[config.mk]
export PLATFORM = asap7
export DESIGN_NAME = vend_dispense_scheduler
export DESIGN_NICKNAME = d
export VERILOG_FILES = /design/src/rtl/vend_pkg.sv /design/src/rtl/vend_stock_bank.sv /design/src/rtl/vend_dispense_scheduler.sv
export SDC_FILE = /design/constraint.sdc
export NUM_CORES = 1
export LEC_CHECK = 0
export BUFFER_PORTS_ARGS = -buffer_cell BUFx2_ASAP7_75t_R
export CAP_MARGIN = 10
export CORE_ASPECT_RATIO = 2
export CORE_UTILIZATION = 40
export CORNER = TC
export DETAILED_ROUTE_END_ITERATION = 10
export PLACE_DENSITY_LB_ADDON = 0.2
export SYNTH_ARGS = -nofsm -noshare
export SYNTH_HDL_FRONTEND = slang
export SYNTH_HIERARCHICAL = 1
export SYNTH_MINIMUM_KEEP_SIZE = 0
export SYNTH_SLANG_ARGS = --single-unit
[constraint.sdc]
# times in ps, capacitances in fF
create_clock -name clk -period 1690 [get_ports clk]
set_input_delay 253.5 -clock clk [delete_from_list [all_inputs] [get_ports clk]]
set_output_delay 253.5 -clock clk [all_outputs]
set_load 2 [all_outputs]
[src/rtl/vend_pkg.sv]
// Shared definitions for the vending dispense scheduler: coin codes, coin values
// and the controller state encoding.
package vend_pkg;

    localparam logic [1:0] COIN_NONE = 2'b00;
    localparam logic [1:0] COIN_1    = 2'b01;
    localparam logic [1:0] COIN_2    = 2'b10;
    localparam logic [1:0] COIN_5    = 2'b11;

    typedef enum logic [1:0] {
        ST_IDLE     = 2'd0,
        ST_DISPENSE = 2'd1,
        ST_CHANGE   = 2'd2
    } vend_state_e;

    function automatic logic [2:0] coin_value(input logic [1:0] code);
        case (code)
            COIN_1:  return 3'd1;
            COIN_2:  return 3'd2;
            COIN_5:  return 3'd5;
            default: return 3'd0;
        endcase
    endfunction

endpackage

[src/rtl/vend_stock_bank.sv]
// Per-lane saturating stock counters; a vend decrement and a restock may land on
// the same lane in the same cycle.
module vend_stock_bank
    import vend_pkg::*;
#(
    parameter int NUM_LANES  = 4,
    parameter int LANE_W     = 2,
    parameter int STOCK_W    = 4,
    parameter int INIT_STOCK = 2
) (
    input  logic                 clk,
    input  logic                 rst,
    input  logic                 dec_i,
    input  logic [LANE_W-1:0]    dec_lane_i,
    input  logic                 refill_i,
    input  logic [LANE_W-1:0]    refill_lane_i,
    input  logic [STOCK_W-1:0]   refill_cnt_i,
    input  logic [LANE_W-1:0]    query_lane_i,
    output logic [NUM_LANES-1:0] zero_o,
    output logic                 avail_o
);

    localparam int PAD_W = 1 << LANE_W;
    localparam logic [STOCK_W:0] SAT = {1'b0, {STOCK_W{1'b1}}};

    logic [PAD_W-1:0] zero_pad;

    for (genvar g = 0; g < NUM_LANES; g++) begin : g_lane
        logic               dec_hit;
        logic               ref_hit;
        logic [STOCK_W:0]   sum;
        logic [STOCK_W-1:0] stock_q;
        logic [STOCK_W-1:0] stock_d;

        assign dec_hit = dec_i && (dec_lane_i == LANE_W'(g));
        assign ref_hit = refill_i && (refill_lane_i == LANE_W'(g));
        // Decrement is only issued for nonzero stock, so the subtraction never wraps.
        assign sum     = {1'b0, stock_q}
                       + (ref_hit ? {1'b0, refill_cnt_i} : '0)
                       - {{STOCK_W{1'b0}}, dec_hit};
        assign stock_d = (sum > SAT) ? SAT[STOCK_W-1:0] : sum[STOCK_W-1:0];

        always_ff @(posedge clk) begin
            if (rst) begin
                stock_q <= STOCK_W'(INIT_STOCK);
            end else begin
                stock_q <= stock_d;
            end
        end

        assign zero_o[g] = (stock_q == '0);
    end

    // Lanes beyond NUM_LANES read as empty so an invalid selection is refused.
    always_comb begin
        zero_pad                 = '1;
        zero_pad[NUM_LANES-1:0]  = zero_o;
    end

    assign avail_o = ~zero_pad[query_lane_i];

endmodule

[src/rtl/vend_dispense_scheduler.sv]
// Vending controller: coin credit, lane selection arbitration, timed dispense and
// unit-coin change payout.
//
//   state       | meaning
//   ST_IDLE     | accepting coins, selections and cancel
//   ST_DISPENSE | one lane motor enabled for DISPENSE_CYC cycles
//   ST_CHANGE   | paying one unit coin per cycle until credit is 0
module vend_dispense_scheduler
    import vend_pkg::*;
#(
    parameter int NUM_LANES    = 4,
    parameter int LANE_W       = 2,
    parameter int PRICE        = 4,
    parameter int MAX_CREDIT   = 20,
    parameter int CREDIT_W     = 5,
    parameter int STOCK_W      = 4,
    parameter int INIT_STOCK   = 2,
    parameter int DISPENSE_CYC = 3
) (
    input  logic                 clk,
    input  logic                 rst,
    input  logic [1:0]           coin_in,
    input  logic                 sel_valid,
    input  logic [LANE_W-1:0]    sel_lane,
    input  logic                 cancel,
    input  logic                 refill_valid,
    input  logic [LANE_W-1:0]    refill_lane,
    input  logic [STOCK_W-1:0]   refill_cnt,
    output logic                 coin_reject,
    output logic                 err_pulse,
    output logic                 busy,
    output logic [NUM_LANES-1:0] dispense_en,
    output logic                 change_out,
    output logic [CREDIT_W-1:0]  credit,
    output logic [NUM_LANES-1:0] sold_out
);

    localparam int CSUM_W = CREDIT_W + 1;
    localparam int CNT_W  = $clog2(DISPENSE_CYC) + 1;
    localparam logic [CREDIT_W-1:0] PRICE_C  = CREDIT_W'(PRICE);
    localparam logic [CSUM_W-1:0]   MAX_C    = CSUM_W'(MAX_CREDIT);
    localparam logic [CNT_W-1:0]    CNT_LAST = CNT_W'(DISPENSE_CYC - 1);

    vend_state_e            state_q, state_d;
    logic [CREDIT_W-1:0]    credit_q, credit_d;
    logic [CNT_W-1:0]       cnt_q, cnt_d;
    logic [LANE_W-1:0]      lane_q, lane_d;
    logic                   coin_reject_q, coin_reject_d;
    logic                   err_pulse_q, err_pulse_d;
    logic                   busy_q;
    logic                   change_out_q;
    logic [NUM_LANES-1:0]   dispense_en_q, dispense_en_d;
    logic [CSUM_W-1:0]      credit_sum;
    logic                   coin_present;
    logic                   dec_en;
    logic                   lane_avail;

    assign coin_present = (coin_in != COIN_NONE);
    assign credit_sum   = {1'b0, credit_q} + CSUM_W'(coin_value(coin_in));

    always_comb begin
        state_d       = state_q;
        credit_d      = credit_q;
        cnt_d         = cnt_q;
        lane_d        = lane_q;
        coin_reject_d = 1'b0;
        err_pulse_d   = 1'b0;
        dec_en        = 1'b0;
        unique case (state_q)
            ST_IDLE: begin
                if (cancel) begin
                    coin_reject_d = coin_present;
                    if (credit_q != '0) begin
                        state_d = ST_CHANGE;
                    end
                end else if (sel_valid) begin
                    coin_reject_d = coin_present;
                    if (lane_avail && (credit_q >= PRICE_C)) begin
                        credit_d = credit_q - PRICE_C;
                        dec_en   = 1'b1;
                        lane_d   = sel_lane;
                        cnt_d    = CNT_LAST;
                        state_d  = ST_DISPENSE;
                    end else begin
                        err_pulse_d = 1'b1;
                    end
                end else if (coin_present) begin
                    if (credit_sum <= MAX_C) begin
                        credit_d = credit_sum[CREDIT_W-1:0];
                    end else begin
                        coin_reject_d = 1'b1;
                    end
                end
            end
            ST_DISPENSE: begin
                coin_reject_d = coin_present;
                err_pulse_d   = sel_valid;
                if (cnt_q == '0) begin
                    state_d = (credit_q != '0) ? ST_CHANGE : ST_IDLE;
                end else begin
                    cnt_d = cnt_q - 1'b1;
                end
            end
            ST_CHANGE: begin
                coin_reject_d = coin_present;
                err_pulse_d   = sel_valid;
                credit_d      = credit_q - 1'b1;
                if (credit_q == CREDIT_W'(1)) begin
                    state_d = ST_IDLE;
                end
            end
            default: state_d = ST_IDLE;
        endcase

        dispense_en_d = '0;
        if (state_d == ST_DISPENSE) begin
            dispense_en_d = NUM_LANES'(1) << lane_d;
        end
    end

    always_ff @(posedge clk) begin
        if (rst) begin
            state_q       <= ST_IDLE;
            credit_q      <= '0;
            cnt_q         <= '0;
            lane_q        <= '0;
            coin_reject_q <= 1'b0;
            err_pulse_q   <= 1'b0;
            busy_q        <= 1'b0;
            change_out_q  <= 1'b0;
            dispense_en_q <= '0;
        end else begin
            state_q       <= state_d;
            credit_q      <= credit_d;
            cnt_q         <= cnt_d;
            lane_q        <= lane_d;
            coin_reject_q <= coin_reject_d;
            err_pulse_q   <= err_pulse_d;
            busy_q        <= (state_d != ST_IDLE);
            change_out_q  <= (state_d == ST_CHANGE);
            dispense_en_q <= dispense_en_d;
        end
    end

    vend_stock_bank #(
        .NUM_LANES  (NUM_LANES),
        .LANE_W     (LANE_W),
        .STOCK_W    (STOCK_W),
        .INIT_STOCK (INIT_STOCK)
    ) u_stock (
        .clk           (clk),
        .rst           (rst),
        .dec_i         (dec_en),
        .dec_lane_i    (sel_lane),
        .refill_i      (refill_valid),
        .refill_lane_i (refill_lane),
        .refill_cnt_i  (refill_cnt),
        .query_lane_i  (sel_lane),
        .zero_o        (sold_out),
        .avail_o       (lane_avail)
    );

    assign coin_reject = coin_reject_q;
    assign err_pulse   = err_pulse_q;
    assign busy        = busy_q;
    assign change_out  = change_out_q;
    assign dispense_en = dispense_en_q;
    assign credit      = credit_q;

endmodule

==> flow_summary.json, run 1 <==
{
  "drive_gt1_frac": 0.387,
  "place_inst": 472,
  "cp_num_buf_inv": 4,
  "ys_ff_latch": 35,
  "yosysSeqAreaShare": 0.235,
  "max_stage_delay_ps": 57,
  "syn_inst": 347,
  "period_needed_ps": 768,
  "grt_pass1_wl_mm": 1.33,
  "power.density_mw_per_mm2": 2810,
  "dieArea_um2": 157,
  "final_util": 0.454,
  "core-area_um2": 106,
  "cp_slowest_cell": "OR3x1",
  "worstPathMaxFanout": 12,
  "crit_chain": "BUFx2 > INVx1 > AND2x2 > AOI211x1 > AO21x1 > NAND3x1 > OR3x1 > INVx2 > INVx1 > OR3x1 > XOR2x2 > NOR2x1 > FAx1 > FAx1 > XOR2x2 > XNOR2x2 > XNOR2x2 > OA31x2",
  "die_w_um": 9.37,
  "finClkSkew_ps": 2.79,
  "cts_buffers": 5,
  "cts_setup_buffers": 0,
  "place_hpwl_um": 613,
  "async_flop_share": 0,
  "cts_resized": 0,
  "critical_path_required_ps": 1733,
  "antenna_left": 0,
  "rsz0062_at_grt": "false",
  "gp_congestion": 0.546,
  "path_clk_slew_ps": 22,
  "slew_violations": 0,
  "setup-violations-final": 0,
  "grt_max_degree": 18,
  "m4_length_um": 47,
  "final_cell_mix": "INVx1 (46), DFFHQNx1 (35), BUFx2 (31)",
  "rows": 54,
  "run_status": "completed",
  "max-slew-margin-rel": 0.707,
  "start_kind": "primary input",
  "yosys_warnings": 33,
  "drv_cap": 0,
  "design_area_um2": 48.3,
  "cts_hold_buffers": 0,
  "crit_family": "XOR/XNOR gates",
  "wl_m2_um": 323,
  "min_from": "cnt_q[2]$_SDFFE_PP0P_",
  "start_util": 0.409,
  "worstPathArrival_ps": 811,
  "pin_count": 32,
  "layout_commonest_cell": "INVx1",
  "hold_class": "reg -> reg",
  "synth.avg_cell_area_um2": 0.125,
  "overflow": 0,
  "placed_cell_area_um2": 47.2,
  "htree_num_levels": 2,
  "drt_pass1_iterations": 4,
  "remaining_drc_errors": 0,
  "m3WireLength_um": 384,
  "syn_to_final_growth_pct": 11.1,
  "cts-root-buf": "BUFx4",
  "r2r_start": "u_stock/g_lane[0].stock_q[2]$_SDFF_PP0_",
  "wl_per_cell_um": 1.62,
  "setup.worst_path.class": "in -> reg",
  "crit_path_end_kind": "flop",
  "num_vias": 3041,
  "period_share": 0.454,
  "fin_cells": 480,
  "tightestPinTransition_ps": 93.8,
  "antenna_cells": 0,
  "ir_drop_mv": 0.452,
  "final_hold_viol_count": 0,
  "crit_path_start": "sel_lane[1]",
  "fin_nets": 395,
  "syn_nets": 371,
  "clockBufferDepth": 2,
  "insertion_delay_ps": 55,
  "setup_tns_ps": 0,
  "clock_sinks": 35,
  "grt_usage": 0.0636,
  "p_leak_nw": 39.7,
  "io_buffers": 31,
  "synth_area_um2": 43.4,
  "synth_top_flop_cell": "DFFHQNx1",
  "ys_types": 42,
  "tritoncts": "built",
  "drt_wl_total_um": 778,
  "vias_per_cell": 6.34,
  "die_h_um": 16.7,
  "drt_iter0_markers": 47,
  "grt_pass1_vias": 2858,
  "max_freq_ghz": 1.30
}
cell usage after synthesis (6+ instances only):
library cell	count	area (um^2)
AND2x2	15	1.31
DFFHQNx1	35	10.2
INVx2	6	0.350
OR2x2	9	0.787
BUFx6f	6	0.875
XOR2x2	7	1.12
AND3x1	21	1.84
OA211x2	10	1.17
AOI21x1	6	0.700
FAx1	9	1.84
OA21x2	12	1.22
NOR2x1	13	1.14
XNOR2x2	15	2.41
OR4x1	8	0.816
OR3x1	23	2.01
AO21x1	15	1.31
AND4x1	9	0.919
OA31x2	11	2.41
NAND2x1	23	2.01
INVx1	46	2.01
cell type report:
class                   count  area [um^2]
fillers                   546         58.0
multi-input cells         246         29.2
flip-flops and latches     35         10.2
well taps                 108         3.15
inverters                  52         2.36
repair buffers             31         2.26
clock buffers               8         1.12
metal layers:
layer | vias up | share of wire | global-route usage
M1 | 1223 | - | -
M2 | 1667 | 0.42 | 0.148
M3 | 128 | 0.49 | 0.125
M4 | 23 | 0.060 | 0.0183
M5 | 0 | 0.030 | 0.0190
M6 | 0 | 0 | 0
M7 | - | 0 | 0
stage by stage:
| step | power [mW] | worst slack (ps) | hold WS, ps |
|---|---|---|---|
| 2_1_floorplan | 0.110 | 949 | 58.0 |
| 3_3_place_gp | 0.115 | 876 | 60.8 |
| 3_5_place_dp | 0.115 | 861 | 61.0 |
| 4_1_cts | 0.136 | 925 | 61.4 |
| 5_1_grt | 0.140 | 896 | 65.8 |
| 6_report | 0.136 | 922 | 60.9 |
worst paths after layout:
path | end | slack, ps | cells after the start
worst max-delay path | u_stock/g_lane[0].stock_q[3]$_SDFF_PP0_ | 922 | 18
worst max register to register | u_stock/g_lane[0].stock_q[3]$_SDFF_PP0_ | 1068 | 17
worst min register to register | cnt_q[2]$_SDFFE_PP0P_ | 61 | 2
worst min-delay path | cnt_q[2]$_SDFFE_PP0P_ | 61 | 2
where the power goes:
group | internal, mW | switching (mW)
Combinational | 0.0387 | 0.0322
Sequential | 0.0350 | 0.00840
Clock | 0.0127 | 0.00851
state kept, by name, indices dropped and copies added, names as in the netlist:
| register | count |
|---|---|
| dispense_en | 4 |
| cnt_q | 3 |
| change_out | 1 |
| state_q | 1 |
| lane_q | 2 |
| err_pulse | 1 |
| credit | 5 |
| coin_reject | 1 |
| u_stock/g_lane.stock_q | 16 |
| busy | 1 |
logic make-up after synthesis:
logic type	share of synthesized area
xor+xnor	0.0893
fa+ha+maj	0.0574
buf+inv	0.0933
simple gates	0.288
flops	0.235
compound gates	0.237
worst min-delay path, delay by kind of cell (launching register included):
family / cells / cell delay (ps)
buffers and inverters: 1 / 7
DFF: 1 / 53
and+or+nand+nor: 1 / 17
(Power assumes the default switching activity.)
==> run 2: changes to the inputs <==
==> constraint.sdc (replaced) <==
# times in ps, capacitances in fF
create_clock -name clk -period 620 [get_ports clk]
set_input_delay 93 -clock clk [delete_from_list [all_inputs] [get_ports clk]]
set_output_delay 93 -clock clk [all_outputs]
set_load 2 [all_outputs]
==> run 2 against run 1 <==
Against the previous run:
- clock skew grew 1.2 ps
- largest cell class unchanged
- first-iteration DRC count rose by 53%
- final cell count increased by 0.63%
- critical path depth decreased by 1
- global-route usage is essentially flat
- via count unchanged
- core utilization about the same
- wire length rose by 0.39%
- non-clock buffer count grew 3
==> flow_summary.json, run 2 (synthesis gave the netlist of run 1 again) <==
{
  "core-area_um2": 106,
  "m2_usage": 0.147,
  "antenna_left": 0,
  "run_status": "completed",
  "drv_cap": 0,
  "p_leak_nw": 39.8,
  "grt_usage": 0.0633,
  "grt_max_degree": 18,
  "num_vias": 3041,
  "fin_hold_ws_ps": 58.9,
  "die_w_um": 9.37,
  "max_stage_delay_ps": 74,
  "slew_violations": 0,
  "place_hpwl_um": 614,
  "cts_setup_buffers": 0,
  "max_freq_ghz": 1.76,
  "whs_path_depth": 2,
  "remaining_drc_errors": 0,
  "clockBufferDepth": 2,
  "htree_num_levels": 2,
  "setup.worst_path.class": "reg -> reg",
  "largest_register": "u_stock/g_lane.stock_q",
  "cts_resized": 0,
  "wl_m2_um": 324,
  "fin_cells": 483,
  "fin_nets": 398,
  "die_h_um": 16.7,
  "rows": 54,
  "io_buffers": 31,
  "fillers": 568,
  "place_inst": 475,
  "grt_pass1_vias": 2851,
  "setup_tns_ps": 0,
  "crit_family": "simple AND/OR/NAND/NOR gates",
  "tritoncts": "built",
  "layout_commonest_cell": "INVx1",
  "insertion_delay_ps": 57,
  "critical_path_required_ps": 666,
  "start_util": 0.409,
  "drt_pass1_iterations": 2,
  "global_route.usage.m3": 0.123,
  "drive_gt1_frac": 0.392,
  "worstPathMaxFanout": 5,
  "final_hold_viol_count": 0,
  "ir_drop_mv": 1.24,
  "start_kind": "flop",
  "finClkSkew_ps": 3.96,
  "pin_count": 32,
  "cts_hold_buffers": 0,
  "tightestPinTransition_ps": 91.8,
  "overflow": 0,
  "dpl_worst_slack_ps": 27.2,
  "period_share": 0.916,
  "m4_length_um": 46,
  "max-slew-margin-rel": 0.713,
  "grt_use_m4": 0.0193,
  "wl_per_cell_um": 1.62,
  "crit_path_end_kind": "flop",
  "syn_to_final_growth_pct": 11.2,
  "drt_iter0_markers": 72,
  "cp_slowest_cell": "DFFHQNx1",
  "dieArea_um2": 157,
  "cts-root-buf": "BUFx4",
  "antenna_cells": 0,
  "grt_pass1_wl_mm": 1.31,
  "drt_wl_total_um": 781,
  "largest_register_ff_count": 16,
  "final_util": 0.455,
  "ff2ff_path_depth": 17,
  "hold_class": "reg -> reg",
  "gp_congestion": 0.538,
  "finalWorstSetupSlack_ps": 52.0,
  "power.density_mw_per_mm2": 7470,
  "setup-violations-final": 0,
  "rsz0062_at_grt": "false",
  "cp_num_buf_inv": 2,
  "final_cell_mix": "INVx1 (46), DFFHQNx1 (35), BUFx2 (31)",
  "crit_chain": "AND4x1 > AND2x2 > AOI211x1 > AO21x1 > NAND3x1 > OR3x1 > INVx2 > INVx1 > OR3x1 > XOR2x2 > NOR2x1 > FAx1 > FAx1 > XOR2x2 > XNOR2x2 > XNOR2x2 > OA31x2",
  "period_needed_ps": 568,
  "cts_buffers": 5,
  "grt-busiest-layer": "M2",
  "worstPathArrival_ps": 614,
  "path_clk_slew_ps": 24,
  "m3WireLength_um": 382,
  "vias_per_cell": 6.30,
  "clock_sinks": 35,
  "cp.depth": 17
}
-- run 2: power by group --
part	internal [mW]	total [mW]	switching, mW
combinational	0.106	0.194	0.0877
clock	0.0249	0.0487	0.0238
sequential	0.0955	0.118	0.0227
total	0.227	0.361	0.134
-- run 2: routing by layer --
layer,up-vias,share of wire
M7,-,0
M1,1228,-
M2,1668,0.41
M6,0,0
M3,126,0.49
M5,0,0.035
M4,19,0.059
-- run 2: worst min-delay path: stages (launching register included) --
cell	delay, ps
DFFHQNx1	52
OR4x1	17
INVx1	6
-- run 2: final timing paths --
kind	from	endpoint	slack, ps
setup / recovery	u_stock/g_lane[0].stock_q[2]$_SDFF_PP0_	u_stock/g_lane[0].stock_q[3]$_SDFF_PP0_	52
hold / removal	cnt_q[2]$_SDFFE_PP0P_	cnt_q[2]$_SDFFE_PP0P_	59
setup reg to reg	u_stock/g_lane[0].stock_q[2]$_SDFF_PP0_	u_stock/g_lane[0].stock_q[3]$_SDFF_PP0_	52
hold reg to reg	cnt_q[2]$_SDFFE_PP0P_	cnt_q[2]$_SDFFE_PP0P_	59
-- run 2: area by class of cell --
cell class                      instances  area, um^2  share of cell area
Tap cell                              108        3.15              0.0652
Inverter                               52        2.36              0.0489
Multi-Input combinational cell        246        29.2               0.604
Sequential cell                        35        10.2               0.211
Clock inverter                          1      0.0729             0.00151
Clock buffer                            7       0.831              0.0172
Timing Repair Buffer                   34        2.52              0.0522
-- run 2: per-stage QoR --
step | power [mW] | cell area (um^2)
after floorplan | 0.299 | 43.4
after global placement | 0.314 | 47.4
after detailed placement | 0.315 | 47.4
after CTS | 0.362 | 48.3
after global routing | 0.374 | 48.3
final | 0.361 | 48.3
==> run 3: changes to the inputs <==
--- a/config.mk
+++ b/config.mk
@@ -14,6 +14,4 @@
 export PLACE_DENSITY_LB_ADDON = 0.2
 export SYNTH_ARGS = -nofsm -noshare
 export SYNTH_HDL_FRONTEND = slang
-export SYNTH_HIERARCHICAL = 1
-export SYNTH_MINIMUM_KEEP_SIZE = 0
 export SYNTH_SLANG_ARGS = --single-unit
==> run 3 against run 2 <==
Against the previous run:
- sequential cell count did not move
- wire length rose by 26%
- power rose by 20%
- count of clock-buffer cells in the layout fell by 1
- fmax rose by 4.9%
- via count rose by 8.2%
- area after synthesis rose by 4.1%
- critical path type unchanged
- die area rose by 3.4%
- cell area rose by 3.9%
==> flow_summary.json, run 3 <==
{
  "run_status": "completed",
  "max-slew-margin-rel": 0.574,
  "max_freq_ghz": 1.85,
  "drive_gt1_frac": 0.403,
  "netlist.top_cell.by_area": "DFFHQNx1",
  "place_inst": 506,
  "p_sw_mw": 0.172,
  "setup_tns_ps": 0,
  "drt_wl_total_um": 986,
  "rows": 55,
  "start_kind": "flop",
  "synth_area_um2": 45.2,
  "tritoncts": "built",
  "io_buffers": 31,
  "critical_path_required_ps": 673,
  "sw_frac_of_total": 0.395,
  "fillers": 607,
  "power.density_mw_per_mm2": 8650,
  "fin_nets": 427,
  "m2_usage": 0.119,
  "drv_cap": 0,
  "synthAdderAreaFrac": 0.0525,
  "final_cell_mix": "INVx1 (52), DFFHQNx1 (35), BUFx2 (31)",
  "syn_to_final_growth_pct": 11.0,
  "async_flop_share": 0,
  "syn_inst": 381,
  "fin_cells": 514,
  "place_hpwl_um": 822,
  "largest_register": "u_stock.g_lane.stock_q",
  "grt_max_degree": 21,
  "crit_path_end_kind": "flop",
  "yosysSeqAreaShare": 0.226,
  "synth_compound_area_frac": 0.284,
  "cts_setup_buffers": 0,
  "clkPwrFrac": 0.111,
  "finClkSkew_ps": 4.27,
  "grt_pass1_wl_mm": 1.55,
  "syn_nets": 405,
  "die_w_um": 9.52,
  "die_h_um": 17.0,
  "antenna_left": 0,
  "global_route.usage.m3": 0.198,
  "worstPathMaxFanout": 9,
  "power_frac_comb": 0.603,
  "synth_most_common_cell": "INVx1",
  "grt-busiest-layer": "M3",
  "cts_hold_buffers": 0,
  "num_vias": 3291,
  "ys_types": 42,
  "core-area_um2": 111,
  "synth.avg_cell_area_um2": 0.119,
  "clock_sinks": 35,
  "period_needed_ps": 541,
  "pin_count": 32,
  "placed_cell_area_um2": 49.3,
  "gp_congestion": 0.601,
  "synth_area_leaders": "DFFHQNx1 (23%), XNOR2x2 (6.4%), OA21x2 (6.3%)",
  "layout_commonest_cell": "INVx1",
  "synthDominantCellAreaShare": 0.226,
  "period_share": 0.873,
  "setup.worst_path.class": "reg -> reg",
  "rsz0062_at_grt": "false",
  "hold_class": "in -> reg",
  "tightestPinTransition_ps": 136,
  "finalWorstSetupSlack_ps": 78.6,
  "grt_usage": 0.0767,
  "p_int_mw": 0.263,
  "synth_common_cells": "INVx1 (52), DFFHQNx1 (35), OA21x2 (28), NAND2x1 (27)",
  "overflow": 0,
  "p_leak_nw": 41.7,
  "largest_register_ff_count": 16,
  "cts_resized": 0,
  "synth_top_flop_cell": "DFFHQNx1",
  "clockBufferDepth": 2,
  "yosys_warnings": 1,
  "synth_comb_area_leader": "compound AO/OA/AOI/OAI gates",
  "p_seq_frac": 0.285,
  "setup-violations-final": 0,
  "final_util": 0.454,
  "vias_per_cell": 6.40,
  "ir_drop_mv": 1.49,
  "antenna_cells": 0,
  "ys_ff_latch": 35,
  "slew_violations": 0,
  "synth_xor_area_frac": 0.0858,
  "worstPathArrival_ps": 595,
  "htree_num_levels": 2,
  "grt_use_m4": 0.0113,
  "final_hold_viol_count": 0,
  "cts_buffers": 5,
  "dieArea_um2": 162,
  "wl_per_cell_um": 1.92,
  "remaining_drc_errors": 0,
  "drt_iter0_markers": 61,
  "cts-root-buf": "BUFx4",
  "dpl_worst_slack_ps": 69.1,
  "insertion_delay_ps": 57,
  "synthSimpleGateAreaFrac": 0.263,
  "design_area_um2": 50.2,
  "grt_pass1_vias": 3256,
  "path_clk_slew_ps": 25,
  "start_util": 0.409,
  "drt_pass1_iterations": 4
}
[run 3: routing by layer]
layer | vias up | wire, um
M7 | - | 0
M6 | 0 | 0
M5 | 0 | 48
M4 | 29 | 46
M3 | 117 | 594
M2 | 1812 | 296
M1 | 1333 | -
[run 3: kinds of logic after synthesis]
| logic type | count (synthesis) |
|---|---|
| and+or+nand+nor | 131 |
| AOI/OAI and AO/OA | 105 |
| buffers and inverters | 73 |
| DFF | 35 |
| xor gates and xnor gates | 24 |
| adders and majority gates | 13 |
[run 3: final timing paths]
| path | start | endpoint | slack [ps] | depth (start not counted) |
|---|---|---|---|---|
| setup reg to reg | u_stock.g_lane[0].stock_q[2]$_SDFF_PP0_ | u_stock.g_lane[1].stock_q[1]$_SDFF_PP1_ | 79 | 13 |
| hold / removal | sel_valid | err_pulse$_SDFF_PP0_ | 59 | 2 |
| setup / recovery | u_stock.g_lane[0].stock_q[2]$_SDFF_PP0_ | u_stock.g_lane[1].stock_q[1]$_SDFF_PP1_ | 79 | 13 |
| hold reg to reg | cnt_q[2]$_SDFFE_PP0P_ | cnt_q[2]$_SDFFE_PP0P_ | 62 | 2 |
[run 3: layout make-up]
cell class                 instances  area, um^2  share of cell area
clock buffer                       6       0.714              0.0142
clock inverter                     2       0.175             0.00348
sequential                        35        10.2               0.203
timing repair buffer              35        2.61              0.0520
multi-input combinational        273        31.0               0.617
inverter                          53        2.33              0.0465
tap                              110        3.21              0.0639
[run 3: critical path: stages (launching register included)]
cell and delay [ps]:
DFFHQNx1 83, AND4x1 39, AO21x1 27, OR4x1 42, OR4x2 55, XNOR2x1 24
AND2x2 23, FAx1 48, NAND2x1 22, OA211x2 36, OA31x2 28, AO222x2 42
AO22x1 34, OR3x1 31
[run 3: per-stage QoR]
step / hold WS [ps] / total power, mW
2_1_floorplan: 59.6 / 0.361
3_3_place_gp: 63.1 / 0.388
3_5_place_dp: 62.7 / 0.389
4_1_cts: 58.6 / 0.435
5_1_grt: 58.5 / 0.450
6_report: 59.1 / 0.434
[run 3: power by group through the flow]
| stage | logic, mW | clock network (mW) | registers (mW) |
|---|---|---|---|
| after floorplan | 0.247 | 0 | 0.114 |
| after global placement | 0.261 | 0 | 0.127 |
| after detailed placement | 0.262 | 0 | 0.127 |
| after CTS | 0.262 | 0.0491 | 0.124 |
| after global routing | 0.273 | 0.0510 | 0.126 |
| final | 0.262 | 0.0484 | 0.124 |
